===== src/rtl/dma_io_pkg.sv =====
// Shared definitions for the DCNN IO path DMA feeder.
// Contents: bus widths and the writer FSM state encoding.
package dma_io_pkg;

    localparam int ADDR_W = 16;
    localparam int DATA_W = 16;
    localparam int BYTE_W = 8;

    localparam logic [2:0] ST_IDLE  = 3'd0;
    localparam logic [2:0] ST_LOAD  = 3'd1;
    localparam logic [2:0] ST_WRITE = 3'd2;
    localparam logic [2:0] ST_GAP   = 3'd3;
    localparam logic [2:0] ST_FIN   = 3'd4;

    typedef enum logic [2:0] {
        IDLE  = ST_IDLE,
        LOAD  = ST_LOAD,
        WRITE = ST_WRITE,
        GAP   = ST_GAP,
        FIN   = ST_FIN
    } wr_state_t;

endpackage


===== src/rtl/sync_word_fifo.sv =====
// Small synchronous word FIFO with first-word-fall-through read data.
// Ports:
//   clk, RST        clock, synchronous active-high clear
//   push, wdata     write side; push while full is ignored
//   pop, rdata      read side; rdata shows the head entry, pop while empty ignored
//   full, empty     status from registered pointers
module sync_word_fifo #(
    parameter int DEPTH = 4,
    parameter int WIDTH = 16
) (
    input  logic             clk,
    input  logic             RST,
    input  logic             push,
    input  logic [WIDTH-1:0] wdata,
    input  logic             pop,
    output logic [WIDTH-1:0] rdata,
    output logic             full,
    output logic             empty
);

    localparam int AW = $clog2(DEPTH);

    logic [WIDTH-1:0] mem [DEPTH];
    logic [AW:0]      wr_ptr;
    logic [AW:0]      rd_ptr;

    // Extra pointer bit distinguishes full from empty when the indexes match.
    assign empty = (wr_ptr == rd_ptr);
    assign full  = (wr_ptr[AW] != rd_ptr[AW]) && (wr_ptr[AW-1:0] == rd_ptr[AW-1:0]);
    assign rdata = mem[rd_ptr[AW-1:0]];

    always_ff @(posedge clk) begin
        if (RST) begin
            wr_ptr <= '0;
            rd_ptr <= '0;
        end else begin
            if (push && !full) wr_ptr <= wr_ptr + 1'b1;
            if (pop && !empty) rd_ptr <= rd_ptr + 1'b1;
        end
    end

    always_ff @(posedge clk) begin
        if (push && !full) mem[wr_ptr[AW-1:0]] <= wdata;
    end

endmodule


===== src/rtl/dma_stream_loader.sv =====
// Packs an 8-bit valid/ready byte stream into 16-bit words, queues them and
// writes them to consecutive RAM addresses through the DMA write handshake.
//
// state | meaning
// IDLE  | waiting for start
// LOAD  | waiting for a queued word; pop it into the address/data registers
// WRITE | dma_write held until dma_done_write is sampled
// GAP   | one idle cycle so the level handshake re-arms
// FIN   | one-cycle done pulse, back to IDLE
//
// Ports:
//   clk, RST                         clock, synchronous active-high reset
//   start, base_addr, word_count     transfer request (honoured in IDLE only)
//   in_valid, in_byte, in_ready      byte stream input
//   dma_address, dma_data, dma_write DMA write request
//   dma_done_write                   DMA write completion
//   busy, done, words_written        transfer status
module dma_stream_loader
    import dma_io_pkg::*;
#(
    parameter int FIFO_DEPTH = 4,
    parameter bit HI_FIRST   = 1'b1
) (
    input  logic              clk,
    input  logic              RST,
    input  logic              start,
    input  logic [ADDR_W-1:0] base_addr,
    input  logic [15:0]       word_count,
    input  logic              in_valid,
    input  logic [BYTE_W-1:0] in_byte,
    output logic              in_ready,
    output logic [ADDR_W-1:0] dma_address,
    output logic [DATA_W-1:0] dma_data,
    output logic              dma_write,
    input  logic              dma_done_write,
    output logic              busy,
    output logic              done,
    output logic [15:0]       words_written
);

    wr_state_t         state;
    wr_state_t         state_nxt;
    logic [16:0]       bytes_left;
    logic              pair_flag;
    logic [BYTE_W-1:0] byte_hold;
    logic [15:0]       count_reg;
    logic [ADDR_W-1:0] next_addr;

    logic              byte_fire;
    logic              push;
    logic [DATA_W-1:0] push_data;
    logic              pop;
    logic [DATA_W-1:0] fifo_rdata;
    logic              fifo_full;
    logic              fifo_empty;

    assign busy      = (state == LOAD) || (state == WRITE) || (state == GAP);
    // fifo_full is registered state: a pop in this cycle does not open a slot yet.
    assign in_ready  = busy && (bytes_left != '0) && !fifo_full;
    assign byte_fire = in_valid && in_ready;
    assign push      = byte_fire && pair_flag;
    assign push_data = HI_FIRST ? {byte_hold, in_byte} : {in_byte, byte_hold};

    sync_word_fifo #(
        .DEPTH (FIFO_DEPTH),
        .WIDTH (DATA_W)
    ) u_fifo (
        .clk   (clk),
        .RST   (RST),
        .push  (push),
        .wdata (push_data),
        .pop   (pop),
        .rdata (fifo_rdata),
        .full  (fifo_full),
        .empty (fifo_empty)
    );

    always_comb begin
        state_nxt = state;
        pop       = 1'b0;
        dma_write = 1'b0;
        done      = 1'b0;
        case (state)
            IDLE: begin
                if (start) state_nxt = (word_count != '0) ? LOAD : FIN;
            end
            LOAD: begin
                if (!fifo_empty) begin
                    pop       = 1'b1;
                    state_nxt = WRITE;
                end
            end
            WRITE: begin
                dma_write = 1'b1;
                if (dma_done_write) state_nxt = GAP;
            end
            GAP: begin
                state_nxt = (words_written != count_reg) ? LOAD : FIN;
            end
            FIN: begin
                done      = 1'b1;
                state_nxt = IDLE;
            end
            default: state_nxt = IDLE;
        endcase
    end

    always_ff @(posedge clk) begin
        if (RST) begin
            state         <= IDLE;
            bytes_left    <= '0;
            pair_flag     <= 1'b0;
            byte_hold     <= '0;
            count_reg     <= '0;
            next_addr     <= '0;
            words_written <= '0;
            dma_address   <= '0;
            dma_data      <= '0;
        end else begin
            state <= state_nxt;

            if (state == IDLE && start) begin
                count_reg     <= word_count;
                next_addr     <= base_addr;
                words_written <= '0;
                bytes_left    <= {word_count, 1'b0};
                pair_flag     <= 1'b0;
            end

            if (byte_fire) begin
                bytes_left <= bytes_left - 1'b1;
                pair_flag  <= ~pair_flag;
                if (!pair_flag) byte_hold <= in_byte;
            end

            if (pop) begin
                dma_address <= next_addr;
                dma_data    <= fifo_rdata;
            end

            if (state == WRITE && dma_done_write) begin
                words_written <= words_written + 1'b1;
                next_addr     <= next_addr + 1'b1;
            end
        end
    end

endmodule

===== config.mk =====
export PLATFORM = ihp-sg13g2
export DESIGN_NAME = dma_stream_loader
export DESIGN_NICKNAME = d
export VERILOG_FILES = /design/src/rtl/dma_io_pkg.sv /design/src/rtl/sync_word_fifo.sv /design/src/rtl/dma_stream_loader.sv
export SDC_FILE = /design/constraint.sdc
export NUM_CORES = 1
export LEC_CHECK = 0
export ABC_AREA = 0
export BUFFER_PORTS_ARGS = -buffer_cell sg13g2_buf_2
export CORE_MARGIN = 20
export CORE_UTILIZATION = 30
export CTS_CLUSTER_DIAMETER = 150
export CTS_CLUSTER_SIZE = 4
export DETAILED_ROUTE_END_ITERATION = 10
export SYNTH_ARGS = -nofsm -noshare
export SYNTH_HDL_FRONTEND = slang
export SYNTH_SLANG_ARGS = --single-unit

===== constraint.sdc =====
create_clock -name clk -period 1.95 [get_ports clk]
set_clock_uncertainty 0.15 [all_clocks]
set_input_delay 0.39 -clock clk [delete_from_list [all_inputs] [get_ports clk]]
set_output_delay 0.39 -clock clk [all_outputs]
set_load 0.01 [all_outputs]

---- Word level (Yosys, flattened, before mapping) ----
Memory sizes are Yosys's and may differ from the RTL's. A register that Yosys moved wholly into a read port is not among the register bits.
Cells that the tools add are included.
storage, ports and cells
  bits in registers ....................... 99
  bits in writable memories ............... 64
  output and inout port bits .............. 52
  word-level logic and storage cells ...... 68
  memories ................................ 1
operators by class
  $add $sub $neg .......................... 5
  equal/unequal tests ..................... 11
  multiplexer cells ....................... 20
  bitwise operators ....................... 1
  reductions and logical operators ........ 20
memory list
  name        words  width  rd ports  clocked after memory_dff  wr ports  RTL line              text
  u_fifo.mem  4      16     1         1                         1         sync_word_fifo.sv:23  logic [WIDTH-1:0] mem [DEPTH];
operator list
  cell                                                 count
  two-way mux 16 bit                                   4
  two-way mux 17 bit                                   2
  adder 16 x 1 -> 16 bit, second input constant        2
  nonzero test 17 bit                                  1
  subtractor 17 x 1 -> 17 bit, second input constant   1
  inequality test 16 bit                               1
  nonzero test 16 bit                                  1
  two-way mux 3 bit                                    5
  case mux 3 bit (4 select lines)                      1
  logical AND 1 bit                                    9
  two-way mux 1 bit                                    8
  adder 3 x 1 -> 3 bit, second input constant          2
  equality test 3 x 2 -> 1 bit, second input constant  2
  inequality test 2 bit, second input constant         3
  nonzero test 2 bit                                   2
  equality test 3 x 1 -> 1 bit, second input constant  1
  equality test 3 bit                                  1
  equality test 3 bit, second input constant           1
  logical NOT 3 bit                                    1
  AND reduction 3 bit                                  1
  equality test 2 bit                                  1
  logical NOT 1 bit                                    2
  logical OR 1 bit                                     2
  AND reduction 2 bit                                  1
  2 further kinds                                      2

---- Longest topological paths before layout ----
Gate-level depths: netlist of run 1.
  depth in word-level cells ............... 10
  gate-level depth with buffers ........... 11
  gate-level depth less buffers ........... 5

---- Cells and area by module ----
Synthesis of run 1 repeated with hierarchy kept, for this count alone.
unflattened totals
  cell total of the unflattened synthesis .. 890
  area total of the unflattened synthesis .. 16,655.6 µm²
by module, submodules not included
  module             instances  cells an instance  area an instance (µm²)  seq. area each (µm²)
  dma_stream_loader  1          694                10,835.0                5,339.8
  sync_word_fifo     1          196                5,820.6                 3,527.2

---- Worst setup path after synthesis of run 1 ----
No wires, ideal clock.
  kind .................................... reg-to-reg
  start ................................... register state[0]
  end ..................................... memory u_fifo.mem[0][10]
  library setup time ...................... 0.118 ns
  arrival time ............................ 1.302 ns
  data required time ...................... 1.682 ns
  path slack .............................. 0.380 ns
  stages on the path, launching flop included .. 12
  path buffers ............................ 6
  period minus slack after synthesis ...... 1.570 ns
  cells stage by stage .................... dfrbpq_1 -> buf_8 -> or2_2 -> buf_8 -> nand3_1 -> buf_4 -> a221oi_1 -> buf_8 -> nand3_1 -> buf_8 -> buf_16 -> mux2_1
between the ends
  word-level cells in the longest chain between the ends .. 10
  elaborated cells between the ends (all ways) .. 12
  those cells by class .................... eq/ne (3); mux (2); reduce/logical (7)
ends and longest elaborated chain
  element                                                                              RTL line                  text
  start, declared                                                                      dma_stream_loader.sv:41   wr_state_t state;
  start signal, assigned                                                               dma_stream_loader.sv:120  state <= state_nxt;
  equality test 3 x 1 -> 1 bit / equality test 3 x 2 -> 1 bit (equally long branches)  dma_stream_loader.sv:57   assign busy = (state == LOAD) || (state == WRITE) || (state == GAP);
  logical OR 1 bit                                                                     dma_stream_loader.sv:57
  logical OR 1 bit *                                                                   dma_stream_loader.sv:57
  logical AND 1 bit * (2 in series)                                                    dma_stream_loader.sv:59   assign in_ready = busy && (bytes_left != '0) && !fifo_full;
  logical AND 1 bit *                                                                  dma_stream_loader.sv:60   assign byte_fire = in_valid && in_ready;
  logical AND 1 bit *                                                                  dma_stream_loader.sv:61   assign push = byte_fire && pair_flag;
  logical AND 1 bit *                                                                  sync_word_fifo.sv:43      if (push && !full) mem[wr_ptr[AW-1:0]] <= wdata;
  two-way mux 1 bit *                                                                  sync_word_fifo.sv:43
  two-way mux 1 bit (not written as such) *                                            sync_word_fifo.sv:43
  end, declared                                                                        sync_word_fifo.sv:23
Mark *: on every way between the ends. The rest lies on a longest branch, timed or not.

---- Worst setup path in the final report of run 1 ----
  start ................................... register bytes_left[10]
  end ..................................... memory u_fifo.mem[1][2]
between the ends
  word-level cells in the longest chain between the ends .. 8
ends and longest elaborated chain
  element                                  RTL line                  text
  start, declared                          dma_stream_loader.sv:43   logic [16:0] bytes_left;
  start signal, assigned                   dma_stream_loader.sv:126  bytes_left <= {word_count, 1'b0};
  start signal, assigned                   dma_stream_loader.sv:131  bytes_left <= bytes_left - 1'b1;
  nonzero test 17 bit                      dma_stream_loader.sv:59
  logical AND 1 bit (2 in series)          dma_stream_loader.sv:59
  logical AND 1 bit                        dma_stream_loader.sv:60
  logical AND 1 bit                        dma_stream_loader.sv:61
  logical AND 1 bit                        sync_word_fifo.sv:43
  two-way mux 1 bit                        sync_word_fifo.sv:43
  two-way mux 1 bit (not written as such)  sync_word_fifo.sv:43
Every way passes these cells.

==> results of run 1 <==
## area by class of cell
class | count | area [sq um]
fillers | 3313 | 32800
flip-flops and latches | 179 | 8770
multi-input cells | 593 | 6720
repair buffers | 183 | 1570
clock buffers | 49 | 1500
tie cells | 179 | 1300
inverters | 17 | 94.3
clock inverters | 13 | 70.8
## synth_stat cells, drive strengths merged, types with 6 or more instances
cell type | n | share of area [%]
nor2b | 20 | 1.1
nand2 | 143 | 6.4
a21o | 14 | 1.1
or2 | 8 | 0.46
mux2 | 84 | 9.3
and3 | 6 | 0.47
a21oi | 94 | 5.2
and2 | 19 | 1.1
nand3 | 21 | 1.2
inv | 17 | 0.58
dfrbpq | 179 | 54
a22oi | 21 | 1.4
or3 | 6 | 0.47
o21ai | 22 | 1.2
nor4 | 15 | 1.1
nand4 | 11 | 0.73
nor3 | 18 | 1.0
nor2 | 31 | 1.4
mux4 | 16 | 3.7
buf | 69 | 4.5
xor2 | 19 | 1.7
## critical path: stages (launching register included)
cell and delay (ns):
dfrbpq_1 0.23, nor4_2 0.07, and3_2 0.12, buf_1 0.08, buf_1 0.07, a221oi_1 0.25
buf_1 0.19, nand3_1 0.22, buf_1 0.21, mux2_1 0.17
## per-layer routing
layer   up-vias  wire [microns]  track usage (%)
Metal1     3677               -                -
Metal2     2987           17500             14.0
Metal3      134           14100             9.13
Metal4        5             895            0.191
Metal5        -              18                0
## power by group through the flow
stage          combinational, mW  sequential, mW  clock [mW]
3_5_place_dp               0.536            5.29           0
3_3_place_gp               0.530            5.29           0
4_1_cts                    0.540            5.25        3.70
6_report                   0.554            5.25        3.64
2_1_floorplan              0.413            5.26           0
5_1_grt                    0.617            5.26        3.86
## cells by family (layout without fill, tap and decap cells)
logic type             Yosys count  count (layout)  synth area share [%]
AND/OR/NAND/NOR                314             314                  16.6
flip-flops                     179             179                  53.8
AO/OA/AOI/OAI                  156             156                  9.39
multiplexers                   100             100                  13.1
buffers and inverters           86             262                  5.09
XOR/XNOR                        23              23                  2.05
other                            1             179                0.0445
## what timing repair did
item                                    4_1_cts  5_1_grt
pin swaps                                     0        4
hold buffers                                  0        0
endpoints found under the setup margin        1        1
setup buffers                                 0        3
gates resized for setup                       1        4
## final timing paths
path,end,slack (ns)
worst max-delay path,u_fifo.mem[1][2],0.06
worst min-delay path,next_addr[4],0.05
worst max register to register,u_fifo.mem[1][2],0.06
worst min register to register,dma_address[9],0.15
==> flow_metrics.py, run 1 <==
metrics = {
    "timing": {
        "fmax_ghz": 0.530,
        "hold_viol": 0,
        "finalSetupTns_ns": 0,
        "post-route-min-period_ns": 1.89,
        "slew_viol_final": 0,
        "final-setup-viol-count": 0,
        "tightest_slew_ns": 0.395,
        "min_period_over_period_pct": 96.7,
        "slew_headroom_pct": 84.2,
        "timing.final.ws_setup_ns": 0.0647,
        "drv_fanout": 1,
        "hold_ws_ns": 0.0512,
    },
    "critical_path": {
        "regToRegStartpoint": "bytes_left[10]",
        "reg2reg_depth": 9,
        "cp-start-kind": "register",
        "end_kind": "register",
        "path_max_fanout": 6,
        "required_ns": 2.05,
        "crit_path_start": "bytes_left[10]",
        "critical_path_class": "reg -> reg",
        "cp.arrival_ns": 1.99,
    },
    "final_layout": {
        "mostFrequentLayoutCells": "dfrbpq_1, tiehi, nand2_1, buf_2, a21oi_1",
        "diodes": 0,
        "drive_above_1_share_pct": 13.6,
        "largest_register_ffs": 64,
        "area_growth_pct": 22.8,
        "fin_cells": 1213,
        "utilization_pct": 37.9,
        "fin_area_sq_mm": 0.0200,
        "finalNetCount": 1247,
    },
    "clock_tree": {
        "clkSlewWorstSetupHoldPaths_ns": 0.03,
        "cts_num_sinks": 179,
        "clk_latency_ns": 0.37,
        "h-tree-depth": 5,
        "cts_buffer_depth": 3,
        "cts_tree": "done",
        "root_buffer": "buf_8",
        "cts_inserted_buffers": 49,
    },
    "pwr": {
        "power_frac_comb_pct": 5.9,
        "seqPwrFrac_pct": 55.6,
        "power_mw": 9.45,
        "p_sw_mw": 1.56,
        "p_per_area_mw_per_mm2": 472,
        "peakVddDrop_v": 0.00829,
        "switching_share_pct": 16.5,
        "power_leakage_nw": 2150,
        "p_clk_share_pct": 38.6,
        "p_int_mw": 7.88,
    },
    "synthesis": {
        "synth_cells": 859,
        "ys_seq_elements": 179,
        "synthDistinctLibCells": 35,
        "syn_area_sq_mm": 0.0163,
        "synthFlopType": "dfrbpq_1",
        "synth_area_per_cell_sq_um": 19.0,
        "yosysSeqAreaShare_pct": 53.8,
        "ys_warn_count": 1,
    },
    "route": {
        "drt-initial-drc-count": 330,
        "final_antenna_net_count": 0,
        "wire_per_inst_microns": 26.8,
        "first_pass_iters": 5,
        "viasPerCell": 5.61,
        "route.detailed.drc": 0,
        "vias": 6803,
        "routed_wl_mm": 32.5,
    },
    "hold_path": {
        "hp-class": "in -> reg",
        "hold_start": "base_addr[4]",
        "holdPathStages": 3,
    },
    "outcome": {
        "violations": "fanout limit",
        "status": "complete, but fails checks",
    },
    "placed_design": {
        "hpwl_mm": 25.3,
        "dp_cells": 1148,
        "numPortBuffers": 96,
        "place_ws_ns": 0.143,
        "place_area_sq_mm": 0.0184,
        "gp_congestion": 0.472,
    },
    "global_route": {
        "grt_pass1_vias": 7207,
        "grt_pass1_wl_mm": 49.3,
        "grt_max_degree": 17,
        "grt_usage_pct": 5.71,
        "antenna_found_initial": 0,
        "grt_overflow_total": 0,
    },
    "floorplanning": {
        "n_tap_cell": 0,
        "start_util_pct": 30.9,
        "core-area_sq_mm": 0.0528,
        "die_h_microns": 273,
        "io_pins": 97,
        "die_x_microns": 273,
        "dieArea_sq_mm": 0.0746,
        "rows": 60,
    },
    "run": {
        "cap_violations": 0,
    },
}
Note: power is estimated with default switching activity, not from simulation.
==> inputs of run 2 (changes only) <==
- PLACE_DENSITY: default -> 0.52
==> run 2 against run 1 <==
The run still ends with fanout limit unresolved. Combinational power fell by 1%. Count of clock-buffer cells in the layout unchanged. Utilization is 0.093 points lower. Critical path depth decreased by 5. Die area unchanged. Final area is 0.24% lower. Sequential share of layout area grew 0.11 points. Setup slack better by 0.14 ns. Non-clock buffer count is 6 lower. Register-to-register slack better by 0.25 ns. Sequential power hardly changed.
==> flow_metrics.py, run 2 (synthesized netlist as in run 1, its figures left out) <==
metrics = {
    "outcome": {
        "status": "complete, but fails checks",
        "violations": "fanout limit",
    },
    "timing": {
        "rsz0062_at_grt": "false",
        "fmax_ghz": 0.572,
        "hold_viol": 0,
        "finalSetupTns_ns": 0,
        "drv_fanout": 1,
        "min_period_over_period_pct": 89.6,
        "final-setup-viol-count": 0,
        "slew_headroom_pct": 81.7,
        "slew_viol_final": 0,
        "post-route-min-period_ns": 1.75,
        "tightest_slew_ns": 0.459,
    },
    "clock_tree": {
        "cts_inserted_buffers": 49,
        "h-tree-depth": 5,
        "cts_tree": "done",
        "clk_latency_ns": 0.37,
        "root_buffer": "buf_8",
        "cts_num_sinks": 179,
        "cts_buffer_depth": 3,
        "clkSlewWorstSetupHoldPaths_ns": 0.03,
    },
    "hold_path": {
        "hp-class": "in -> reg",
        "hold_start": "base_addr[4]",
        "whs_endpoint": "next_addr[4]",
        "holdPathStages": 3,
    },
    "route": {
        "drt-initial-drc-count": 269,
        "wire_per_inst_microns": 26.6,
        "routed_wl_mm": 32.1,
        "viasPerCell": 5.54,
        "final_antenna_net_count": 0,
        "route.detailed.drc": 0,
        "first_pass_iters": 4,
        "vias": 6691,
    },
    "critical_path": {
        "cp-start-kind": "register",
        "reg2reg_to": "dma_data[7]",
        "reg2reg_depth": 7,
        "required_ns": 1.41,
        "r2r_slack_ns": 0.31,
        "end_kind": "output pin",
        "path_max_fanout": 6,
        "critical_path_class": "reg -> out",
        "regToRegStartpoint": "u_fifo.rd_ptr[1]",
        "cp.arrival_ns": 1.21,
    },
    "pwr": {
        "power_mw": 9.46,
        "p_per_area_mw_per_mm2": 474,
        "peakVddDrop_v": 0.00535,
        "power_leakage_nw": 2150,
    },
    "floorplanning": {
        "die_h_microns": 273,
        "dieArea_sq_mm": 0.0746,
        "io_pins": 97,
        "n_tap_cell": 0,
        "rows": 60,
        "core-area_sq_mm": 0.0528,
        "start_util_pct": 30.9,
        "die_x_microns": 273,
    },
    "global_route": {
        "grt_pass1_vias": 7237,
        "grt_usage_pct": 5.77,
        "grt_overflow_total": 0,
        "grt_pass1_wl_mm": 49.3,
        "grt_max_degree": 17,
        "antenna_found_initial": 0,
    },
    "placed_design": {
        "hpwl_mm": 24.5,
        "gp_congestion": 0.473,
        "numPortBuffers": 96,
    },
    "final_layout": {
        "mostFrequentLayoutCells": "dfrbpq_1, tiehi, nand2_1, buf_2, a21oi_1",
        "area_growth_pct": 22.5,
        "fillers": 3326,
        "drive_above_1_share_pct": 13.8,
        "multi_input_area_sq_mm": 0.00671,
        "diodes": 0,
        "largest_register_ffs": 64,
        "ff_latch_area_sq_mm": 0.00877,
        "finalNetCount": 1241,
    },
    "run": {
        "cap_violations": 0,
    },
}
[run 2: per-stage QoR]
| stage | cell area (sq um) | setup WS [ns] | hold slack (ns) | util (%) | instances |
|---|---|---|---|---|---|
| after detailed placement | 18400 | 0.244 | 0.139 | 34.8 | 1144 |
| after floorplan | 17600 | 0.380 | 0.133 | - | 1037 |
| final | 20000 | 0.203 | 0.0462 | 37.8 | 1207 |
| after CTS | 20000 | 0.0523 | 0.0104 | 37.8 | 1206 |
| after global routing | 20000 | 0.0599 | 0.00368 | 37.8 | 1207 |
| after global placement | 18400 | 0.226 | 0.136 | 34.8 | 1144 |
[run 2: final cells by class]
cell class                      instances  share of cell area, %
Multi-Input combinational cell        593                   33.6
Clock inverter                         13                  0.354
Inverter                               17                  0.472
Tie cell                              179                   6.50
Clock buffer                           49                   7.53
Timing Repair Buffer                  177                   7.63
Sequential cell                       179                   43.9
[run 2: worst max path at each step]
| stage | from | to | slack [ns] | cells past startpoint |
|---|---|---|---|---|
| after floorplan | state[0] | u_fifo.mem[0][10] | 0.38 | 11 |
| after global placement | dma_done_write | words_written[14] | 0.23 | 7 |
| after detailed placement | dma_done_write | words_written[14] | 0.24 | 7 |
| after CTS | bytes_left[10] | in_ready | 0.05 | 4 |
| after global routing | u_fifo.rd_ptr[0] | dma_data[7] | 0.06 | 7 |
| final | bytes_left[0] | in_ready | 0.20 | 4 |
[run 2: worst max-delay path, cell delays in order, from the launching register on]
cell	delay, ns
dfrbpq_1	0.22
nor4_2	0.23
and2_1	0.16
a221oi_1	0.11
buf_2	0.13
[run 2: report_power, final]
| group | internal [mW] | switching [mW] |
|---|---|---|
| logic | 0.251 | 0.297 |
| clock network | 2.45 | 1.20 |
| registers | 5.17 | 0.0753 |
[run 2: what timing repair did]
item | CTS | global route
hold buffers | 0 | 0
resized for setup | 0 | 1
hold endpoints to repair | 0 | 0
setup buffers | 0 | 1
setup endpoints to repair | 0 | 1
[run 2: metal layers]
layer	global-route usage (%)	vias to the layer above	routed length [microns]	part of all wire, %
Metal1	-	3662	-	-
Metal4	0	0	137	0.43
Metal2	14.1	2994	17500	54
Metal5	0	-	0	0
Metal3	9.45	35	14500	45
==> inputs of run 3 (changes only) <==
- CORE_ASPECT_RATIO: default -> 1.4
==> run 3 against run 2 <==
The run still ends with fanout limit unresolved. Non-clock buffer count grew 8. Sequential share of layout area shrank 0.20 points. Hold slack lost 0.0061 ns. Final area grew 0.45%. Setup slack lost 0.082 ns. Fmax shrank 4.5%. First-iteration DRC count shrank 10%. Sequential cell count is the same. Sequential power is essentially flat. Highest routed layer is now Metal5.
==> flow_metrics.py, run 3 (synthesized netlist as in run 1, its figures left out) <==
metrics = {
    "clock_tree": {
        "cts_inserted_buffers": 49,
        "h-tree-depth": 5,
        "cts_tree": "done",
        "cts.hold.buffers_added": 0,
        "cts_num_sinks": 179,
        "root_buffer": "buf_8",
        "clkSlewWorstSetupHoldPaths_ns": 0.03,
        "cts_buffer_depth": 3,
        "clk_latency_ns": 0.38,
    },
    "global_route": {
        "grt_max_degree": 17,
        "grt_usage_pct": 6.06,
        "grt_overflow_total": 0,
        "grt_pass1_wl_mm": 51.3,
        "grt_pass1_vias": 7161,
        "antenna_found_initial": 0,
    },
    "final_layout": {
        "finalNetCount": 1249,
        "diodes": 0,
        "mostFrequentLayoutCells": "dfrbpq_1, tiehi, nand2_1, buf_2, a21oi_1",
        "largest_register_ffs": 64,
        "area_growth_pct": 23.0,
        "drive_above_1_share_pct": 13.9,
        "fin_area_sq_mm": 0.0201,
        "fillers": 3405,
    },
    "timing": {
        "slew_headroom_pct": 83.3,
        "rsz0062_at_grt": "false",
        "drv_fanout": 1,
        "hold_viol": 0,
        "tightest_slew_ns": 0.419,
        "fmax_ghz": 0.547,
        "final-setup-viol-count": 0,
        "min_period_over_period_pct": 93.8,
        "post-route-min-period_ns": 1.83,
        "slew_viol_final": 0,
        "finalSetupTns_ns": 0,
    },
    "route": {
        "viasPerCell": 5.60,
        "wl_metal4_microns": 637,
        "first_pass_iters": 4,
        "route.detailed.drc": 0,
        "vias": 6806,
        "drt-metal2-wl_mm": 19.8,
        "drt-initial-drc-count": 241,
        "wire_per_inst_microns": 27.8,
        "metal3_length_mm": 13.3,
        "routed_wl_mm": 33.8,
        "final_antenna_net_count": 0,
    },
    "hold_path": {
        "hp-class": "in -> reg",
    },
    "critical_path": {
        "required_ns": 1.41,
        "end_kind": "output pin",
        "cp.arrival_ns": 1.29,
        "cp-start-kind": "register",
        "critical_path_class": "reg -> out",
        "path_max_fanout": 5,
    },
    "outcome": {
        "violations": "fanout limit",
        "status": "complete, but fails checks",
    },
    "floorplanning": {
        "core-area_sq_mm": 0.0536,
        "dieArea_sq_mm": 0.0749,
        "die_x_microns": 237,
        "io_pins": 97,
        "die_h_microns": 316,
        "n_tap_cell": 0,
        "start_util_pct": 30.4,
        "rows": 72,
    },
    "pwr": {
        "power_leakage_nw": 2190,
        "p_per_area_mw_per_mm2": 472,
        "peakVddDrop_v": 0.00978,
        "power_mw": 9.46,
    },
    "placed_design": {
        "numPortBuffers": 96,
        "gp_congestion": 0.479,
        "place_area_sq_mm": 0.0185,
        "hpwl_mm": 26.1,
    },
    "run": {
        "cap_violations": 0,
    },
}
## run 3: cell types whose count changed in the layout (fill, tap and decap cells not counted)
cell,delta
buf_1,+6
buf_8,+2
## run 3: repair_timing
action,in CTS,in global routing
setup buffers,0,2
pin swaps,0,1
gates cloned,0,0
gates resized for setup,1,0
endpoints found under the setup margin,1,1
## run 3: layout make-up
cell class	count	area, sq um	share of cell area [%]
Inverter	17	94.3	0.470
Sequential cell	179	8770	43.7
Timing Repair Buffer	185	1610	8.05
Tie cell	179	1300	6.48
Clock buffer	49	1500	7.50
Multi-Input combinational cell	593	6710	33.4
Clock inverter	13	70.8	0.353
## run 3: critical path: stages (launching register included)
cell and delay, ns:
dfrbpq_1 0.21, nor4_2 0.21, and3_1 0.19, a221oi_1 0.17, buf_2 0.13
## run 3: power by group
group / total, mW / switching [mW] / internal [mW]
registers: 5.25 / 0.0749 / 5.18
logic: 0.553 / 0.299 / 0.254
clock network: 3.66 / 1.20 / 2.45
## run 3: worst paths after layout
path | startpoint | to | slack (ns) | depth (start not counted)
worst max-delay path | bytes_left[10] | in_ready | 0.12 | 4
worst min-delay path | base_addr[9] | next_addr[9] | 0.04 | 3
worst max register to register | u_fifo.wr_ptr[1] | u_fifo.mem[2][9] | 0.25 | 6
worst min register to register | dma_data[3] | dma_data[3] | 0.14 | 2
## run 3: per-stage QoR
step                hold WS, ns  std cells  setup slack (ns)  utilization [%]
floorplan                 0.133       1037             0.380                -
global placement          0.137       1151             0.137             34.5
detailed placement        0.142       1151             0.176             34.5
CTS                      0.0186       1213            0.0191             37.4
global route            0.00422       1215           0.00113             37.5
finish                   0.0401       1215             0.121             37.5
## run 3: per-layer routing
layer	vias up	track usage [%]	part of all wire (%)
Metal4	3	0	1.9
Metal2	3020	16.2	59
Metal3	98	8.79	39
Metal5	-	0	0.027
Metal1	3685	-	-
